File: config.mk
export PLATFORM = ihp-sg13g2
export DESIGN_NAME = data_sync_src_arbiter_flat
export DESIGN_NICKNAME = d
export VERILOG_FILES = /design/src/rtl/data_sync_src_arbiter_if.sv /design/src/rtl/data_sync_src_arbiter.sv /design/src/flat_wrapper.sv
export SDC_FILE = /design/constraint.sdc
export NUM_CORES = 1
export LEC_CHECK = 0
export BUFFER_PORTS_ARGS = -buffer_cell sg13g2_buf_4
export CAP_MARGIN = 15
export CORE_AREA = 30 30 93 96
export DETAILED_ROUTE_END_ITERATION = 16
export DIE_AREA = 0 0 123 126
export PLACE_DENSITY = 0.7
export SLEW_MARGIN = 10
export SYNTH_ARGS = -nofsm -noshare
export SYNTH_HDL_FRONTEND = slang
export SYNTH_SLANG_ARGS = --single-unit
export TNS_END_PERCENT = 20
File: constraint.sdc
create_clock -name CLK -period 1.3 [get_ports CLK]
set_input_delay 0.26 -clock CLK [delete_from_list [all_inputs] [get_ports CLK]]
set_output_delay 0.26 -clock CLK [all_outputs]
set_load 0.05 [all_outputs]
File: src/rtl/data_sync_src_arbiter_if.sv
// Requester/synchronizer-facing bundle of the source-domain arbiter.
// The requester side (master) drives valid/data; the arbiter side (slave) drives the rest.
interface data_sync_src_arbiter_if #(
  parameter int NUM_REQ   = 4,
  parameter int BUS_WIDTH = 4
);
  localparam int GID_W = $clog2(NUM_REQ);

  logic [NUM_REQ-1:0]           req_valid;
  logic [NUM_REQ*BUS_WIDTH-1:0] req_data;
  logic [NUM_REQ-1:0]           req_ready;
  logic                         src_bus_enable;
  logic [BUS_WIDTH-1:0]         Unsync_bus_out;
  logic [GID_W-1:0]             grant_id;
  logic                         busy;

  modport master (
    output req_valid, req_data,
    input  req_ready, src_bus_enable, Unsync_bus_out, grant_id, busy
  );

  modport slave (
    input  req_valid, req_data,
    output req_ready, src_bus_enable, Unsync_bus_out, grant_id, busy
  );
endinterface

File: src/rtl/data_sync_src_arbiter.sv
// Round-robin scheduler that issues one word at a time into a bus+enable synchronizer,
// shaping the enable into HOLD high / GAP low so the far side sees one clean rising edge per word.
module data_sync_src_arbiter #(
  parameter int NUM_REQ     = 4,
  parameter int BUS_WIDTH   = 4,
  parameter int HOLD_CYCLES = 3,
  parameter int GAP_CYCLES  = 3
) (
  input logic                    CLK,
  input logic                    RST,
  data_sync_src_arbiter_if.slave io_arb
);
  localparam int GID_W   = $clog2(NUM_REQ);
  localparam int MAX_CYC = (HOLD_CYCLES > GAP_CYCLES) ? HOLD_CYCLES : GAP_CYCLES;
  localparam int CNT_W   = (MAX_CYC > 1) ? $clog2(MAX_CYC) : 1;

  typedef enum logic [1:0] {S_IDLE, S_HOLD, S_GAP} state_t;

  state_t               r_state;
  state_t               w_next_state;
  logic [CNT_W-1:0]     r_cnt;
  logic [GID_W-1:0]     r_ptr;
  logic [GID_W-1:0]     r_gid;
  logic                 r_enable;
  logic [BUS_WIDTH-1:0] r_bus;
  logic [GID_W-1:0]     w_win;
  logic                 w_found;
  logic                 w_hs;
  logic [NUM_REQ-1:0]   w_ready;
  logic [BUS_WIDTH-1:0] w_words [NUM_REQ];

  function automatic logic [GID_W-1:0] wrap_add(input logic [GID_W-1:0] a, input int b);
    int s;
    s = int'(a) + b;
    if (s >= NUM_REQ) s = s - NUM_REQ;
    return GID_W'(s);
  endfunction

  for (genvar g = 0; g < NUM_REQ; g++) begin : g_words
    assign w_words[g] = io_arb.req_data[g*BUS_WIDTH +: BUS_WIDTH];
  end

  // Scan downward from ptr+NUM_REQ-1 so the candidate closest to ptr overwrites the others.
  always_comb begin
    // NOTE: every always_comb output gets a default first, otherwise a latch is inferred.
    w_found = 1'b0;
    w_win   = '0;
    for (int k = NUM_REQ - 1; k >= 0; k--) begin
      if (io_arb.req_valid[wrap_add(r_ptr, k)]) begin
        w_found = 1'b1;
        w_win   = wrap_add(r_ptr, k);
      end
    end
  end

  assign w_hs = (r_state == S_IDLE) && w_found && !RST;

  // NOTE: sequential state uses <= so every register samples pre-edge values.
  always_ff @(posedge CLK or posedge RST) begin
    if (RST) r_state <= S_IDLE;
    else     r_state <= w_next_state;
  end

  always_comb begin
    w_next_state = r_state;
    case (r_state)
      S_IDLE:  if (w_hs)         w_next_state = S_HOLD;
      S_HOLD:  if (r_cnt == '0)  w_next_state = S_GAP;
      S_GAP:   if (r_cnt == '0)  w_next_state = S_IDLE;
      default:                   w_next_state = S_IDLE;
    endcase
  end

  always_comb begin
    w_ready = '0;
    if (w_hs) w_ready[w_win] = 1'b1;
  end

  always_ff @(posedge CLK or posedge RST) begin
    if (RST) begin
      r_cnt    <= '0;
      r_ptr    <= '0;
      r_gid    <= '0;
      r_enable <= 1'b0;
      r_bus    <= '0;
    end else begin
      case (r_state)
        S_IDLE: begin
          if (w_hs) begin
            r_bus    <= w_words[w_win];
            r_gid    <= w_win;
            r_ptr    <= wrap_add(w_win, 1);
            r_enable <= 1'b1;
            r_cnt    <= CNT_W'(HOLD_CYCLES - 1);
          end
        end
        S_HOLD: begin
          if (r_cnt == '0) begin
            r_enable <= 1'b0;
            r_cnt    <= CNT_W'(GAP_CYCLES - 1);
          end else begin
            r_cnt <= r_cnt - 1'b1;
          end
        end
        S_GAP: begin
          if (r_cnt != '0) r_cnt <= r_cnt - 1'b1;
        end
        default: r_enable <= 1'b0;
      endcase
    end
  end

  assign io_arb.req_ready      = w_ready;
  assign io_arb.src_bus_enable = r_enable;
  assign io_arb.Unsync_bus_out = r_bus;
  assign io_arb.grant_id       = r_gid;
  assign io_arb.busy           = (r_state != S_IDLE);
endmodule

File: src/flat_wrapper.sv
// flat-port wrapper written by rule: the top's interface ports become plain ports
module data_sync_src_arbiter_flat 
#(
  parameter int NUM_REQ     = 4,
  parameter int BUS_WIDTH   = 4,
  parameter int HOLD_CYCLES = 3,
  parameter int GAP_CYCLES  = 3
)
  (CLK, RST, io_arb_req_valid, io_arb_req_data, io_arb_req_ready, io_arb_src_bus_enable, io_arb_Unsync_bus_out, io_arb_grant_id, io_arb_busy);
  data_sync_src_arbiter_if #(.NUM_REQ(NUM_REQ), .BUS_WIDTH(BUS_WIDTH)) io_arb_i ();
  input logic CLK;
  input logic RST;
  input wire logic [$bits(io_arb_i.req_valid)-1:0] io_arb_req_valid;
  input wire logic [$bits(io_arb_i.req_data)-1:0] io_arb_req_data;
  output wire logic [$bits(io_arb_i.req_ready)-1:0] io_arb_req_ready;
  output wire logic [$bits(io_arb_i.src_bus_enable)-1:0] io_arb_src_bus_enable;
  output wire logic [$bits(io_arb_i.Unsync_bus_out)-1:0] io_arb_Unsync_bus_out;
  output wire logic [$bits(io_arb_i.grant_id)-1:0] io_arb_grant_id;
  output wire logic [$bits(io_arb_i.busy)-1:0] io_arb_busy;
  assign io_arb_i.req_valid = io_arb_req_valid;
  assign io_arb_i.req_data = io_arb_req_data;
  assign io_arb_req_ready = io_arb_i.req_ready;
  assign io_arb_src_bus_enable = io_arb_i.src_bus_enable;
  assign io_arb_Unsync_bus_out = io_arb_i.Unsync_bus_out;
  assign io_arb_grant_id = io_arb_i.grant_id;
  assign io_arb_busy = io_arb_i.busy;
  data_sync_src_arbiter #(.NUM_REQ(NUM_REQ), .BUS_WIDTH(BUS_WIDTH), .HOLD_CYCLES(HOLD_CYCLES), .GAP_CYCLES(GAP_CYCLES)) u_core (.CLK(CLK), .RST(RST), .io_arb(io_arb_i));
endmodule
Yosys cells after proc, flatten, opt, wreduce, memory -nomap -nowiden
Cells that the tools add are included.

storage, ports and cells
  memory bits (read-only) = 0
  register bits after elaboration = 13
  output and inout port bits = 12
  memories kept = 0
  bits in latches = 0
  memory bits (writable) = 0

operators by class
  $lt $le $gt $ge = 12
  shifts and indexed selects = 0
  bitwise logic cells = 2
  mux-type cells = 38
  equality and inequality tests = 6
  add/sub/neg operators = 10
  $mul = 0
  reduce and logical (&&, ||, !) cells = 13
  div/mod/pow operators = 0

operator list
  kind                   number
  $mux W2                15
  $ge A3 B3 Y1 const B   5
  $lt A2 B3 Y1 const B   5
  $mux W4                3
  $pmux W2 S3            2
  $sub A2 B1 Y2 const B  6
  $mux W1                11
  $reduce_and A3 Y1      3
  $bmux W1 S2            4
  $bmux W4 S2            1
  $ne A2 B1 Y1 const B   4
  $add A2 B1 Y3 const B  2
  $add A2 B2 Y3 const B  2
  $logic_not A2 Y1       2
  $reduce_bool A2 Y1     2
  $ge A2 B3 Y1 const B   1
  $logic_and A1 B1 Y1    3
  $not A2 Y3             1
  $pmux W1 S3            1
  $reduce_bool A3 Y1     1
  $demux W1 S2           1
  $eq A2 B1 Y1 const B   1
  $eq A2 B2 Y1 const B   1
  $ge A2 B1 Y1 const B   1
  3 further kinds        3

Logic depth before layout (Yosys ltp)
Gate-level depths: netlist of run 1.

  word-level depth = 14
  mapped depth = 6
  mapped depth without buffers = 5

Worst setup path after synthesis of run 1
Ideal clock, no wire load.

  path type = register -> output
  start point = reg u_core.r_state[0]
  end point = out io_arb_req_ready[1]
  stages on the path, launching flop included = 5
  path slack = -183 ps
  data arrival time = 1223 ps
  required time = 1040 ps
  cells stage by stage = dfrbpq_1 > or2_1 > or3_1 > buf_2 > nor3_1

on the way
  longest elaborated chain between the ends = 4

ends and longest elaborated chain
  what                              line                         text
  start: declaration                data_sync_src_arbiter.sv:19  state_t r_state;
  start signal: assignment          data_sync_src_arbiter.sv:61  else r_state <= w_next_state;
  $logic_not A2 Y1                  data_sync_src_arbiter.sv:56  assign w_hs = (r_state == S_IDLE) && w_found && !RST;
  $logic_and A1 B1 Y1 (2 in a row)  data_sync_src_arbiter.sv:56
  $mux W4                           data_sync_src_arbiter.sv:76  if (w_hs) w_ready[w_win] = 1'b1;
  end: declaration                  flat_wrapper.sv:15           output wire logic [$bits(io_arb_i.req_ready)-1:0] io_arb_req_ready;

Every way passes these cells.

Worst setup path after layout of run 1
  start point = reg u_core.r_ptr[1]
  end point = out io_arb_req_ready[0]

on the way
  longest elaborated chain between the ends = 14
  elaborated cells between the ends (all ways) = 39
  classes of those cells = add/sub (7); order compare (6); mux (23); reduce/logical (3)

ends and longest elaborated chain
  what                                                                line                         text
  start: declaration                                                  data_sync_src_arbiter.sv:22  logic [GID_W-1:0] r_ptr;
  start signal: assignment                                            data_sync_src_arbiter.sv:92  r_ptr <= wrap_add(w_win, 1);
  $add A2 B2 Y3                                                       data_sync_src_arbiter.sv:34  s = int'(a) + b;
  $ge A3 B3 Y1 or $sub A2 B1 Y2 (tied branches)                       data_sync_src_arbiter.sv:35  if (s >= NUM_REQ) s = s - NUM_REQ;
  $mux W2                                                             data_sync_src_arbiter.sv:35
  $bmux W1 S2                                                         data_sync_src_arbiter.sv:49  if (io_arb.req_valid[wrap_add(r_ptr, k)]) begin
  $mux W1 (not written as such)                                       data_sync_src_arbiter.sv:49
  $mux W2 (4 in a row)                                                data_sync_src_arbiter.sv:49
  $lt A2 B3 Y1 (not written as such) or $ge A2 B1 Y1 (tied branches)  data_sync_src_arbiter.sv:76
  $logic_and A1 B1 Y1 (not written as such)                           data_sync_src_arbiter.sv:76
  $mux W1 (not written as such)                                       data_sync_src_arbiter.sv:76
  $demux W1 S2                                                        data_sync_src_arbiter.sv:76
  $mux W4 *                                                           data_sync_src_arbiter.sv:76

Mark *: on every way between the ends. The rest lies on a longest branch, timed or not. The select of a mux whose other input is x is not followed.

==> results of run 1 <==
==> final cells by class <==
cell class / count / area (um^2)
fill: 234 / 2010
inverter: 6 / 41.7
clock inverter: 1 / 5.44
sequential: 13 / 640
timing repair buffer: 43 / 599
clock buffer: 3 / 27.2
multi-input combinational: 50 / 689
==> registers in the layout, summed over array words and instances, names as in the netlist <==
signal and flops:
u_core.r_cnt 2, u_core.io_arb.Unsync_bus_out 4, u_core.r_state 2, u_core.io_arb.src_bus_enable 1, u_core.io_arb.grant_id 2, u_core.r_ptr 2
==> synth_stat cells <==
cell type,n,share of area (%)
a21o_1,2,1.9
a21o_2,1,1.1
a21oi_1,3,2.0
a21oi_2,2,2.1
a221oi_1,2,2.1
a22oi_1,1,0.79
buf_2,1,0.66
buf_4,1,1.1
dfrbpq_1,13,47
inv_1,3,1.2
inv_2,2,1.1
inv_4,1,0.80
mux2_1,4,5.3
mux2_2,1,1.5
mux4_1,4,11
nand2_1,3,1.6
nand2b_1,4,2.7
nand3_1,1,0.66
nor2_1,6,3.2
nor2b_1,1,0.66
nor3_1,3,2.0
nor3_2,1,1.2
o21ai_1,5,3.3
or2_1,2,1.3
or3_1,1,0.93
xnor2_1,2,2.1
xor2_1,1,1.1
==> power groups by stage <==
stage / clock network [uW] / registers [uW] / logic, uW
floorplan: 0 / 1070 / 563
global placement: 0 / 921 / 1050
detailed placement: 0 / 926 / 1070
CTS: 131 / 923 / 1070
global route: 141 / 938 / 1190
finish: 129 / 918 / 1110
==> cell families after synthesis <==
group,count (synthesis)
buffers and inverters,8
and+or+nand+nor,22
muxes,9
xor gates and xnor gates,3
AOI/OAI and AO/OA,16
DFF,13
==> per-stage QoR <==
stage	instance area (um^2)	TNS, ns	power, uW
floorplan	1370	-0.612	1630
global placement	1880	0	1970
detailed placement	1880	0	2000
CTS	1930	-0.0189	2130
global route	2000	-0.172	2270
finish	2000	0	2160
==> worst min path at each step <==
| stage | from | end | slack [ns] | cells past startpoint |
|---|---|---|---|---|
| after floorplan | u_core.r_ptr[0]$_DFFE_PP0P_ | u_core.r_ptr[0]$_DFFE_PP0P_ | 0.29 | 2 |
| after global placement | u_core.io_arb.grant_id[0]$_DFFE_PP0P_ | u_core.io_arb.grant_id[0]$_DFFE_PP0P_ | 0.30 | 1 |
| after detailed placement | u_core.io_arb.grant_id[0]$_DFFE_PP0P_ | u_core.io_arb.grant_id[0]$_DFFE_PP0P_ | 0.31 | 1 |
| after CTS | u_core.r_ptr[0]$_DFFE_PP0P_ | u_core.r_ptr[0]$_DFFE_PP0P_ | 0.33 | 2 |
| after global routing | u_core.io_arb.grant_id[0]$_DFFE_PP0P_ | u_core.io_arb.grant_id[0]$_DFFE_PP0P_ | 0.34 | 1 |
| final | u_core.io_arb.grant_id[0]$_DFFE_PP0P_ | u_core.io_arb.grant_id[0]$_DFFE_PP0P_ | 0.32 | 1 |
==> timing repair <==
action	CTS	global route
setup endpoints to repair	4	4
setup buffers	1	3
resized for setup	2	9
pin swaps	1	6
==> metal layers <==
layer | vias to the layer above | global-route usage, %
Metal1 | 358 | -
Metal2 | 303 | 6.75
Metal3 | 10 | 4.89
Metal4 | 0 | 0
Metal5 | - | 0
==> critical path, stage by stage (launching register included) <==
cell	delay [ns]
dfrbpq_2	0.23
a21oi_2	0.06
o21ai_1	0.15
a21oi_2	0.13
buf_1	0.10
nor2_2	0.08
buf_8	0.10
==> impl_metrics.prom, run 1 <==
# TYPE chip_impl_metric gauge
chip_impl_info{name="run_status",value="complete, no violations"} 1
chip_impl_metric{name="pin_count",unit=""} 34
chip_impl_metric{name="grt_pass1_wl",unit="um"} 4850
chip_impl_info{name="cts_tree",value="done"} 1
chip_impl_metric{name="gpl_congestion",unit=""} 0.540
chip_impl_metric{name="routedLengthmetal2",unit="um"} 1710
chip_impl_metric{name="crit_path_max_fanout",unit=""} 5
chip_impl_metric{name="grt_antenna_before_repair",unit=""} 0
chip_impl_info{name="worst_r2r_startpoint",value="u_core.r_ptr[1]$_DFFE_PP0P_"} 1
chip_impl_metric{name="power-per-cell-area",unit="nW/um^2"} 1080
chip_impl_info{name="min-delay-path-class",value="reg -> reg"} 1
chip_impl_metric{name="setup_ws",unit="ns"} 0.0144
chip_impl_metric{name="remaining_drc_errors",unit=""} 0
chip_impl_metric{name="final_core_util",unit="%"} 50.0
chip_impl_metric{name="yosys_warnings",unit=""} 1
chip_impl_metric{name="wire_length_per_cell_after_detailed_routing",unit="um"} 29.1
chip_impl_metric{name="drv_fanout",unit=""} 0
chip_impl_metric{name="wirelength",unit="um"} 3380
chip_impl_metric{name="drt_pass1_iterations",unit=""} 4
chip_impl_metric{name="layout-area-overhead-vs-synth",unit="%"} 46.6
chip_impl_metric{name="globalRouteTotalUtil",unit="%"} 2.85
chip_impl_metric{name="postSynthRegisterBits",unit=""} 13
chip_impl_metric{name="path_clk_slew",unit="ns"} 0.07
chip_impl_metric{name="drtAntennaViolNets",unit=""} 0
chip_impl_metric{name="maxSlewHeadroom",unit="%"} 92.5
chip_impl_metric{name="hold_ws",unit="ns"} 0.323
chip_impl_metric{name="reg2regPathDepth",unit=""} 7
chip_impl_metric{name="required_time_reported_for_the_critical_path_endpoint",unit="ns"} 1.04
chip_impl_metric{name="synth-seq-area-share",unit="%"} 46.6
chip_impl_metric{name="cell_internal_pwr",unit="uW"} 1410
chip_impl_metric{name="clkSinkCount",unit=""} 13
chip_impl_metric{name="static-leakage-power",unit="uW"} 0.142
chip_impl_metric{name="vias_per_cell",unit=""} 5.78
chip_impl_metric{name="clockPowerShare",unit="%"} 6.0
chip_impl_metric{name="max_clock_freq",unit="MHz"} 778
chip_impl_metric{name="power.share.sequential",unit="%"} 42.5
chip_impl_metric{name="taps",unit=""} 0
chip_impl_metric{name="detailroute.wirelength.metal3",unit="um"} 1640
chip_impl_metric{name="io_buffers",unit=""} 33
chip_impl_info{name="crit_end",value="io_arb_req_ready[0]"} 1
chip_impl_metric{name="n_antenna_cell",unit=""} 0
chip_impl_metric{name="timing.critical_path.arrival",unit="ns"} 1.03
chip_impl_metric{name="power.ir.vdd_worst",unit="V"} 0.00794
chip_impl_metric{name="net-switching-power",unit="uW"} 751
chip_impl_metric{name="timing_worst_slew_pin_value",unit="ns"} 0.189
chip_impl_metric{name="power_frac_comb",unit="%"} 51.6
chip_impl_metric{name="maximum_number_of_pins_on_one_net_before_global_route_repair",unit=""} 9
chip_impl_metric{name="synth_cell_type_count",unit=""} 27
chip_impl_info{name="mostFrequentLayoutCells",value="buf_4, dfrbpq_1, buf_1"} 1
chip_impl_metric{name="detailed_place_hpwl",unit="um"} 2870
chip_impl_info{name="critical_path.endpoint_type",value="primary output"} 1
chip_impl_metric{name="final_count_of_pins_violating_max_slew",unit=""} 0
chip_impl_metric{name="grt_overflow_total",unit=""} 0
chip_impl_info{name="type_of_the_worst_setup_path",value="reg -> out"} 1
chip_impl_metric{name="fraction_of_the_mapped_netlist_area_in_compound_gates",unit="%"} 13.3
chip_impl_metric{name="timing.clock.skew",unit="ns"} 0.00363
chip_impl_info{name="grt_setup_unrepaired",value="yes"} 1
chip_impl_metric{name="die_height",unit="um"} 126
chip_impl_metric{name="via_count_of_the_first_global_routing_pass",unit=""} 718
chip_impl_info{name="r2r-end",value="u_core.io_arb.Unsync_bus_out[1]$_DFFE_PP0P_"} 1
chip_impl_metric{name="synth_area_per_cell",unit="um^2"} 19.2
chip_impl_metric{name="fp.coreArea",unit="um^2"} 4010
chip_impl_info{name="root_buf_cell",value="buf_2"} 1
chip_impl_metric{name="drt_first_iter_violations",unit=""} 55
chip_impl_metric{name="p_sw_share",unit="%"} 34.8
chip_impl_metric{name="clockBufferDepth",unit=""} 2
chip_impl_metric{name="setup_viol_count_final",unit=""} 0
chip_impl_metric{name="cts_hold_buffers",unit=""} 0
chip_impl_metric{name="post_route_cells_drive_above_1_share",unit="%"} 46.6
chip_impl_metric{name="routed-via-count",unit=""} 671
chip_impl_metric{name="muxShareOfSynthArea",unit="%"} 17.9
chip_impl_info{name="topRoutingLayerUsed",value="Metal4"} 1
chip_impl_metric{name="maxCapViolations",unit=""} 0
chip_impl_metric{name="preCtsSetupSlack",unit="ns"} 0.0452
chip_impl_metric{name="final.period_utilization",unit="%"} 98.9
chip_impl_metric{name="synth_simple_gate_area_share",unit="%"} 14.2
chip_impl_metric{name="finalHoldViolCount",unit=""} 0
chip_impl_info{name="critical_path.startpoint_type",value="register"} 1
chip_impl_metric{name="cts.htree.levels",unit=""} 1
chip_impl_metric{name="chipWidth",unit="um"} 123
chip_impl_metric{name="metal4_length",unit="um"} 22
chip_impl_info{name="layout.cells.most_common",value="buf_4"} 1
chip_impl_metric{name="clock_latency",unit="ns"} 0.17
chip_impl_info{name="synth_comb_area_leader",value="multiplexers"} 1
chip_impl_metric{name="layout_min_cycle_time",unit="ns"} 1.29
chip_impl_metric{name="place.detailed.instances",unit=""} 108
chip_impl_metric{name="synthesis.nets",unit=""} 93
chip_impl_metric{name="final_nets",unit=""} 139
chip_impl_metric{name="die-area",unit="um^2"} 15500
chip_impl_metric{name="start_util",unit="%"} 34.1
chip_impl_metric{name="syn_inst",unit=""} 71
chip_impl_metric{name="regToRegSetupSlack",unit="ns"} 0.10
chip_impl_info{name="critical_path_origin",value="u_core.r_ptr[1]$_DFFE_PP0P_"} 1
chip_impl_metric{name="cts_made_buffers",unit=""} 3
chip_impl_metric{name="yosys.area_share.xor_xnor",unit="%"} 3.19
chip_impl_metric{name="placement_rows",unit=""} 17
chip_impl_metric{name="synthesis.area",unit="um^2"} 1370
chip_impl_metric{name="final-instance-count-excl-fill",unit=""} 116
Note: power is estimated with default switching activity, not from simulation.
==> inputs of run 2 (changes only) <==
- BUFFER_PORTS_ARGS: -buffer_cell sg13g2_buf_4 -> not set
- DONT_BUFFER_PORTS: not set -> 1
- PLACE_DENSITY: 0.7 -> 0.6
- SKIP_LAST_GASP: not set -> 1
==> run 2 against run 1 <==
Compared with the run above:
- the flow now finishes with violations (setup timing)
- clock skew up 0.0036 ns
- via count fell by 9.1%
- sequential cell count unchanged
- power shrank 8.7%
- die area stayed put
- first-iteration DRC count shrank 73%
- utilization shrank 11 points
- cell area fell by 22%
- global-route usage about the same
- clock power barely moved
- critical path depth is the same
- final cell count down 23%
- largest power group is now registers
- highest routed layer unchanged
==> impl_metrics.prom, run 2 (synthesis results as in run 1) <==
# TYPE chip_impl_metric gauge
chip_impl_metric{name="layout_min_cycle_time",unit="ns"} 1.33
chip_impl_metric{name="critical-path-max-stage-delay",unit="ns"} 0.27
chip_impl_metric{name="cts.htree.levels",unit=""} 1
chip_impl_metric{name="place.detailed.instances",unit=""} 80
chip_impl_metric{name="final_count_of_pins_violating_max_slew",unit=""} 0
chip_impl_metric{name="timing_worst_slew_pin_value",unit="ns"} 0.292
chip_impl_metric{name="die-area",unit="um^2"} 15500
chip_impl_metric{name="final.period_utilization",unit="%"} 102
chip_impl_metric{name="crit_path_max_fanout",unit=""} 5
chip_impl_metric{name="path_buf_inv",unit=""} 2
chip_impl_metric{name="clkSinkCount",unit=""} 13
chip_impl_metric{name="taps",unit=""} 0
chip_impl_metric{name="final-instance-count-excl-fill",unit=""} 89
chip_impl_metric{name="clockPowerShare",unit="%"} 6.4
chip_impl_metric{name="regToRegSetupSlack",unit="ns"} 0
chip_impl_metric{name="grt_antenna_before_repair",unit=""} 0
chip_impl_metric{name="layout-area-overhead-vs-synth",unit="%"} 15.0
chip_impl_info{name="critical_path.startpoint_type",value="register"} 1
chip_impl_metric{name="grt_overflow_total",unit=""} 0
chip_impl_metric{name="grt_pass1_wl",unit="um"} 4660
chip_impl_metric{name="maximum_number_of_pins_on_one_net_before_global_route_repair",unit=""} 9
chip_impl_metric{name="maxSlewHeadroom",unit="%"} 88.4
chip_impl_info{name="mostFrequentLayoutCells",value="dfrbpq_1, buf_1, o21ai_1, buf_2"} 1
chip_impl_metric{name="power_frac_comb",unit="%"} 37.5
chip_impl_metric{name="maxCapViolations",unit=""} 0
chip_impl_metric{name="die_height",unit="um"} 126
chip_impl_metric{name="flip_flop_count_of_the_largest_register_all_copies_and_words_added",unit=""} 4
chip_impl_metric{name="design_area",unit="um^2"} 1570
chip_impl_metric{name="vias_per_cell",unit=""} 6.85
chip_impl_metric{name="timing.clock.skew",unit="ns"} 0.00723
chip_impl_metric{name="fp.coreArea",unit="um^2"} 4010
chip_impl_metric{name="placement_rows",unit=""} 17
chip_impl_metric{name="pin_count",unit=""} 34
chip_impl_metric{name="static-leakage-power",unit="uW"} 0.162
chip_impl_metric{name="final_nets",unit=""} 112
chip_impl_metric{name="drt_pass1_iterations",unit=""} 3
chip_impl_info{name="critical_path.endpoint_type",value="primary output"} 1
chip_impl_info{name="path_cells",value="inv_4, a221oi_1, o21ai_1, nand2_2, nor2_2, buf_8"} 1
chip_impl_metric{name="remaining_drc_errors",unit=""} 0
chip_impl_metric{name="cell_internal_pwr",unit="uW"} 1250
chip_impl_metric{name="setup_viol_count_final",unit=""} 4
chip_impl_metric{name="detailroute.wirelength.metal3",unit="um"} 1800
chip_impl_metric{name="routed-via-count",unit=""} 610
chip_impl_metric{name="detailed_place.area",unit="um^2"} 1470
chip_impl_metric{name="clock_latency",unit="ns"} 0.17
chip_impl_info{name="cts_tree",value="done"} 1
chip_impl_metric{name="max_clock_freq",unit="MHz"} 754
chip_impl_info{name="min-delay-path-class",value="reg -> reg"} 1
chip_impl_metric{name="routedLengthmetal2",unit="um"} 1370
chip_impl_metric{name="start_util",unit="%"} 34.1
chip_impl_info{name="crit_path_top_delay_cell",value="o21ai_1"} 1
chip_impl_metric{name="required_time_reported_for_the_critical_path_endpoint",unit="ns"} 1.04
chip_impl_metric{name="n_antenna_cell",unit=""} 0
chip_impl_metric{name="drtAntennaViolNets",unit=""} 0
chip_impl_metric{name="metal4_length",unit="um"} 32
chip_impl_metric{name="timing.critical_path.arrival",unit="ns"} 1.07
chip_impl_metric{name="power.ir.vdd_worst",unit="V"} 0.00686
chip_impl_metric{name="wire_length_per_cell_after_detailed_routing",unit="um"} 36.0
chip_impl_info{name="run_status",value="finished, violations left"} 1
chip_impl_metric{name="gpl_congestion",unit=""} 0.596
chip_impl_metric{name="fill_cell_total_of_the_finished_layout",unit=""} 248
chip_impl_info{name="violations",value="setup timing"} 1
chip_impl_metric{name="globalRouteTotalUtil",unit="%"} 2.87
chip_impl_metric{name="post_route_cells_drive_above_1_share",unit="%"} 27.0
chip_impl_info{name="layout.cells.most_common",value="dfrbpq_1"} 1
chip_impl_metric{name="clockBufferDepth",unit=""} 2
chip_impl_metric{name="net-switching-power",unit="uW"} 725
chip_impl_metric{name="chipWidth",unit="um"} 123
chip_impl_metric{name="p_sw_share",unit="%"} 36.8
chip_impl_metric{name="power.share.sequential",unit="%"} 56.1
chip_impl_metric{name="detailed_place_hpwl",unit="um"} 2680
chip_impl_metric{name="finalHoldViolCount",unit=""} 0
chip_impl_metric{name="cts_made_buffers",unit=""} 3
chip_impl_info{name="critical_path.top_delay_family",value="compound AO/OA/AOI/OAI gates"} 1
chip_impl_metric{name="drt_first_iter_violations",unit=""} 15
chip_impl_metric{name="wirelength",unit="um"} 3200
chip_impl_metric{name="drv_fanout",unit=""} 0
chip_impl_info{name="grt_setup_unrepaired",value="yes"} 1
chip_impl_metric{name="setup_ws",unit="ns"} -0.0270
chip_impl_metric{name="power-per-cell-area",unit="nW/um^2"} 1250
chip_impl_info{name="type_of_the_worst_setup_path",value="reg -> out"} 1
chip_impl_metric{name="via_count_of_the_first_global_routing_pass",unit=""} 620
chip_impl_metric{name="path_clk_slew",unit="ns"} 0.08
chip_impl_info{name="root_buf_cell",value="buf_2"} 1
chip_impl_metric{name="io_buffers",unit=""} 0
## run 2: changes by cell type in the layout (fill, tap and decap cells not counted)
cell	before	now
buf_4	30	2
buf_1	7	10
buf_8	4	2
## run 2: per-stage QoR
| stage | worst slack, ns | hold slack (ns) | power (uW) | utilization [%] | TNS [ns] |
|---|---|---|---|---|---|
| after CTS | -0.0374 | 0.336 | 1970 | 38.5 | -0.0640 |
| after global routing | -0.135 | 0.338 | 2080 | 39.2 | -0.654 |
| after global placement | 0.0963 | 0.309 | 1800 | 36.7 | 0 |
| final | -0.0270 | 0.327 | 1970 | 39.2 | -0.0729 |
| after floorplan | -0.183 | 0.291 | 1630 | - | -0.612 |
| after detailed placement | 0.0325 | 0.312 | 1810 | 36.7 | 0 |
## run 2: repair_timing
action,4_1_cts,5_1_grt
pin swaps,2,2
setup endpoints to repair,4,6
endpoints found under the hold margin,0,0
setup buffers,5,0
resized for setup,1,6
hold buffers,0,0
## run 2: path summary, 6_finish.rpt
path / cells after the start / from / endpoint
setup / recovery: 6 / u_core.r_ptr[0]$_DFFE_PP0P_ / io_arb_req_ready[0]
hold / removal: 2 / u_core.r_ptr[0]$_DFFE_PP0P_ / u_core.r_ptr[0]$_DFFE_PP0P_
setup reg to reg: 7 / u_core.r_ptr[0]$_DFFE_PP0P_ / u_core.io_arb.Unsync_bus_out[2]$_DFFE_PP0P_
hold reg to reg: 2 / u_core.r_ptr[0]$_DFFE_PP0P_ / u_core.r_ptr[0]$_DFFE_PP0P_
max in group asynchronous: 2 / RST / u_core.io_arb.src_bus_enable$_DFFE_PP0P_
min in group asynchronous: 1 / RST / u_core.r_ptr[1]$_DFFE_PP0P_
## run 2: area by class of cell
cell class	instances	area [um^2]	area share (%)
clock buffer	3	27.2	1.73
clock inverter	1	5.44	0.346
inverter	6	41.7	2.66
multi-input combinational	50	689	43.9
sequential	13	640	40.8
timing repair buffer	16	167	10.6
## run 2: worst register-to-register path, delay by kind of cell (launching register included)
kind,cells,stage delay (ns)
compound gates,2,0.35
mux,2,0.34
buf+inv,3,0.28
flops,1,0.21
## run 2: power by group through the flow
stage	clock (uW)	sequential, uW	combinational, uW
global route	146	1130	805
finish	127	1110	740
detailed placement	0	1120	694
CTS	131	1110	725
floorplan	0	1070	563
global placement	0	1110	685
## run 2: per-layer routing
layer   vias to the layer above  global-route usage [%]  part of all wire [%]
Metal5                        -                       0                     0
Metal3                        8                    5.65                    56
Metal4                        0                       0                   1.0
Metal1                      303                       -                     -
Metal2                      299                    5.80                    43
==> inputs of run 3 (changes only) <==
--- a/config.mk
+++ b/config.mk
@@ -7,3 +7,3 @@
 export LEC_CHECK = 0
-export CAP_MARGIN = 15
+export CAP_MARGIN = 40
 export CORE_AREA = 30 30 93 96
--- a/constraint.sdc
+++ b/constraint.sdc
@@ -3,2 +3,2 @@
 set_output_delay 0.26 -clock CLK [all_outputs]
-set_load 0.05 [all_outputs]
+set_load 0.005 [all_outputs]
==> run 3 against run 2 <==
Compared with the run above:
- the run now ends clean
- die area unchanged
- routed wire length is 3.6% lower
- power fell by 15%
- critical path depth is the same
- first-iteration DRC count grew 20%
- combinational power down 15%
- critical endpoint unchanged
- worst hold slack better by 0.0080 ns
==> impl_metrics.prom, run 3 (synthesis results as in run 1) <==
# TYPE chip_impl_metric gauge
chip_impl_metric{name="post_route_cells_drive_above_1_share",unit="%"} 18.3
chip_impl_metric{name="drt_first_iter_violations",unit=""} 18
chip_impl_metric{name="cts.htree.levels",unit=""} 1
chip_impl_metric{name="clock_latency",unit="ns"} 0.17
chip_impl_metric{name="layout-area-overhead-vs-synth",unit="%"} 6.77
chip_impl_metric{name="setup_viol_count_final",unit=""} 0
chip_impl_metric{name="flip_flop_count_of_the_largest_register_all_copies_and_words_added",unit=""} 4
chip_impl_metric{name="via_count_of_the_first_global_routing_pass",unit=""} 572
chip_impl_metric{name="setup_ws",unit="ns"} 0.0489
chip_impl_metric{name="fp.coreArea",unit="um^2"} 4010
chip_impl_metric{name="grt_antenna_before_repair",unit=""} 0
chip_impl_metric{name="seq_area",unit="um^2"} 637
chip_impl_metric{name="total_power",unit="uW"} 1680
chip_impl_metric{name="die_height",unit="um"} 126
chip_impl_metric{name="static-leakage-power",unit="uW"} 0.165
chip_impl_metric{name="design_area",unit="um^2"} 1460
chip_impl_metric{name="clkSinkCount",unit=""} 13
chip_impl_metric{name="drv_fanout",unit=""} 0
chip_impl_info{name="critical_path.top_delay_family",value="compound AO/OA/AOI/OAI gates"} 1
chip_impl_metric{name="finalHoldViolCount",unit=""} 0
chip_impl_metric{name="cts_made_buffers",unit=""} 3
chip_impl_metric{name="crit_path_max_fanout",unit=""} 7
chip_impl_metric{name="max_clock_freq",unit="MHz"} 799
chip_impl_metric{name="timing.critical_path.arrival",unit="ns"} 0.99
chip_impl_info{name="mostFrequentLayoutCells",value="dfrbpq_1, nor2_1, buf_1"} 1
chip_impl_metric{name="final_nets",unit=""} 105
chip_impl_metric{name="path_buf_inv",unit=""} 2
chip_impl_metric{name="detailed_place.area",unit="um^2"} 1380
chip_impl_metric{name="power.ir.vdd_worst",unit="V"} 0.00324
chip_impl_metric{name="routed-via-count",unit=""} 557
chip_impl_metric{name="maxCapViolations",unit=""} 0
chip_impl_metric{name="chipWidth",unit="um"} 123
chip_impl_metric{name="critical-path-max-stage-delay",unit="ns"} 0.22
chip_impl_metric{name="placement_rows",unit=""} 17
chip_impl_info{name="cts_tree",value="done"} 1
chip_impl_metric{name="globalRouteTotalUtil",unit="%"} 2.70
chip_impl_metric{name="grt_overflow_total",unit=""} 0
chip_impl_info{name="critical_path.startpoint_type",value="register"} 1
chip_impl_metric{name="gpl_congestion",unit=""} 0.590
chip_impl_info{name="run_status",value="complete, no violations"} 1
chip_impl_metric{name="preCtsSetupSlack",unit="ns"} 0.117
chip_impl_metric{name="detailed_place_hpwl",unit="um"} 2570
chip_impl_metric{name="n_antenna_cell",unit=""} 0
chip_impl_metric{name="remaining_drc_errors",unit=""} 0
chip_impl_metric{name="required_time_reported_for_the_critical_path_endpoint",unit="ns"} 1.04
chip_impl_metric{name="timing_worst_slew_pin_value",unit="ns"} 0.204
chip_impl_metric{name="drt_pass1_iterations",unit=""} 4
chip_impl_metric{name="clockBufferDepth",unit=""} 2
chip_impl_info{name="grt_setup_unrepaired",value="yes"} 1
chip_impl_metric{name="grt_pass1_wl",unit="um"} 4360
chip_impl_info{name="crit_path_top_delay_cell",value="dfrbpq_1"} 1
chip_impl_metric{name="area_taken_by_multi_input_logic_gates",unit="um^2"} 671
chip_impl_info{name="critical_path.endpoint_type",value="primary output"} 1
chip_impl_info{name="root_buf_cell",value="buf_2"} 1
chip_impl_metric{name="maxSlewHeadroom",unit="%"} 91.9
chip_impl_info{name="min-delay-path-class",value="reg -> reg"} 1
chip_impl_metric{name="die-area",unit="um^2"} 15500
chip_impl_metric{name="drtAntennaViolNets",unit=""} 0
chip_impl_info{name="path_cells",value="inv_4, a221oi_1, o21ai_1, buf_4, nand2_1, nor2_1"} 1
chip_impl_metric{name="io_buffers",unit=""} 0
chip_impl_info{name="type_of_the_worst_setup_path",value="reg -> out"} 1
chip_impl_metric{name="final.period_utilization",unit="%"} 96.2
chip_impl_metric{name="pin_count",unit=""} 34
chip_impl_metric{name="vias_per_cell",unit=""} 6.79
chip_impl_metric{name="timing.clock.skew",unit="ns"} 0.00301
chip_impl_metric{name="final_count_of_pins_violating_max_slew",unit=""} 0
chip_impl_info{name="layout.cells.most_common",value="dfrbpq_1"} 1
chip_impl_metric{name="fill_cell_total_of_the_finished_layout",unit=""} 257
chip_impl_metric{name="wire_length_per_cell_after_detailed_routing",unit="um"} 37.6
chip_impl_metric{name="maximum_number_of_pins_on_one_net_before_global_route_repair",unit=""} 9
chip_impl_metric{name="taps",unit=""} 0
chip_impl_metric{name="layout_min_cycle_time",unit="ns"} 1.25
chip_impl_metric{name="start_util",unit="%"} 34.1
chip_impl_metric{name="power-per-cell-area",unit="nW/um^2"} 1150
chip_impl_metric{name="cts_hold_buffers",unit=""} 0
chip_impl_metric{name="path_clk_slew",unit="ns"} 0.07
chip_impl_metric{name="wirelength",unit="um"} 3090
-- run 3: cell count changes in the layout (fill, tap and decap cells not counted), sizes merged --
cell	change
buf	-7
-- run 3: area by class of cell --
class                      instances  area share [%]
sequential                        13            43.7
inverter                           6            2.86
clock buffer                       3            1.87
clock inverter                     1           0.373
timing repair buffer               9            5.22
multi-input combinational         50            46.0
-- run 3: path summary, 6_finish.rpt --
check                                                         start                                          end  slack, ns  cells past startpoint
min in group asynchronous                                       RST        u_core.io_arb.grant_id[0]$_DFFE_PP0P_       0.35                      1
min reg2reg                u_core.io_arb.src_bus_enable$_DFFE_PP0P_     u_core.io_arb.src_bus_enable$_DFFE_PP0P_       0.34                      1
max                                     u_core.r_ptr[0]$_DFFE_PP0P_                          io_arb_req_ready[0]       0.05                      6
max in group asynchronous                                       RST  u_core.io_arb.Unsync_bus_out[2]$_DFFE_PP0P_       0.75                      2
max reg2reg                             u_core.r_ptr[0]$_DFFE_PP0P_  u_core.io_arb.Unsync_bus_out[0]$_DFFE_PP0P_       0.08                      7
min                        u_core.io_arb.src_bus_enable$_DFFE_PP0P_     u_core.io_arb.src_bus_enable$_DFFE_PP0P_       0.34                      1
-- run 3: worst reg2reg max path, stage by stage, from the launching register on --
cell and delay (ns):
dfrbpq_1 0.22, inv_4 0.04, a221oi_1 0.08, o21ai_1 0.14
buf_4 0.15, buf_1 0.13, mux4_1 0.25, mux2_1 0.11
-- run 3: per-layer routing --
layer	track usage (%)	up-vias	wire, um
Metal1	-	291	-
Metal2	5.47	264	1390
Metal3	5.31	2	1690
Metal4	0	0	2
Metal5	0	-	0
-- run 3: per-stage QoR --
step | hold slack [ns] | instances | TNS (ns) | utilization (%)
2_1_floorplan | 0.291 | 71 | 0 | -
4_1_cts | 0.339 | 77 | 0 | 35.3
3_3_place_gp | 0.308 | 73 | 0 | 34.3
6_report | 0.335 | 82 | 0 | 36.4
3_5_place_dp | 0.317 | 73 | 0 | 34.3
5_1_grt | 0.346 | 82 | -0.110 | 36.4
-- run 3: what timing repair did --
item                       in CTS  in global routing
setup buffers                   0                  5
setup endpoints to repair       1                  4
gates resized for setup         1                  1
-- run 3: power breakdown --
group | total, uW | switching [uW] | internal (uW)
combinational | 626 | 280 | 345
clock | 126 | 76.7 | 48.6
sequential | 927 | 114 | 813
total | 1680 | 471 | 1210
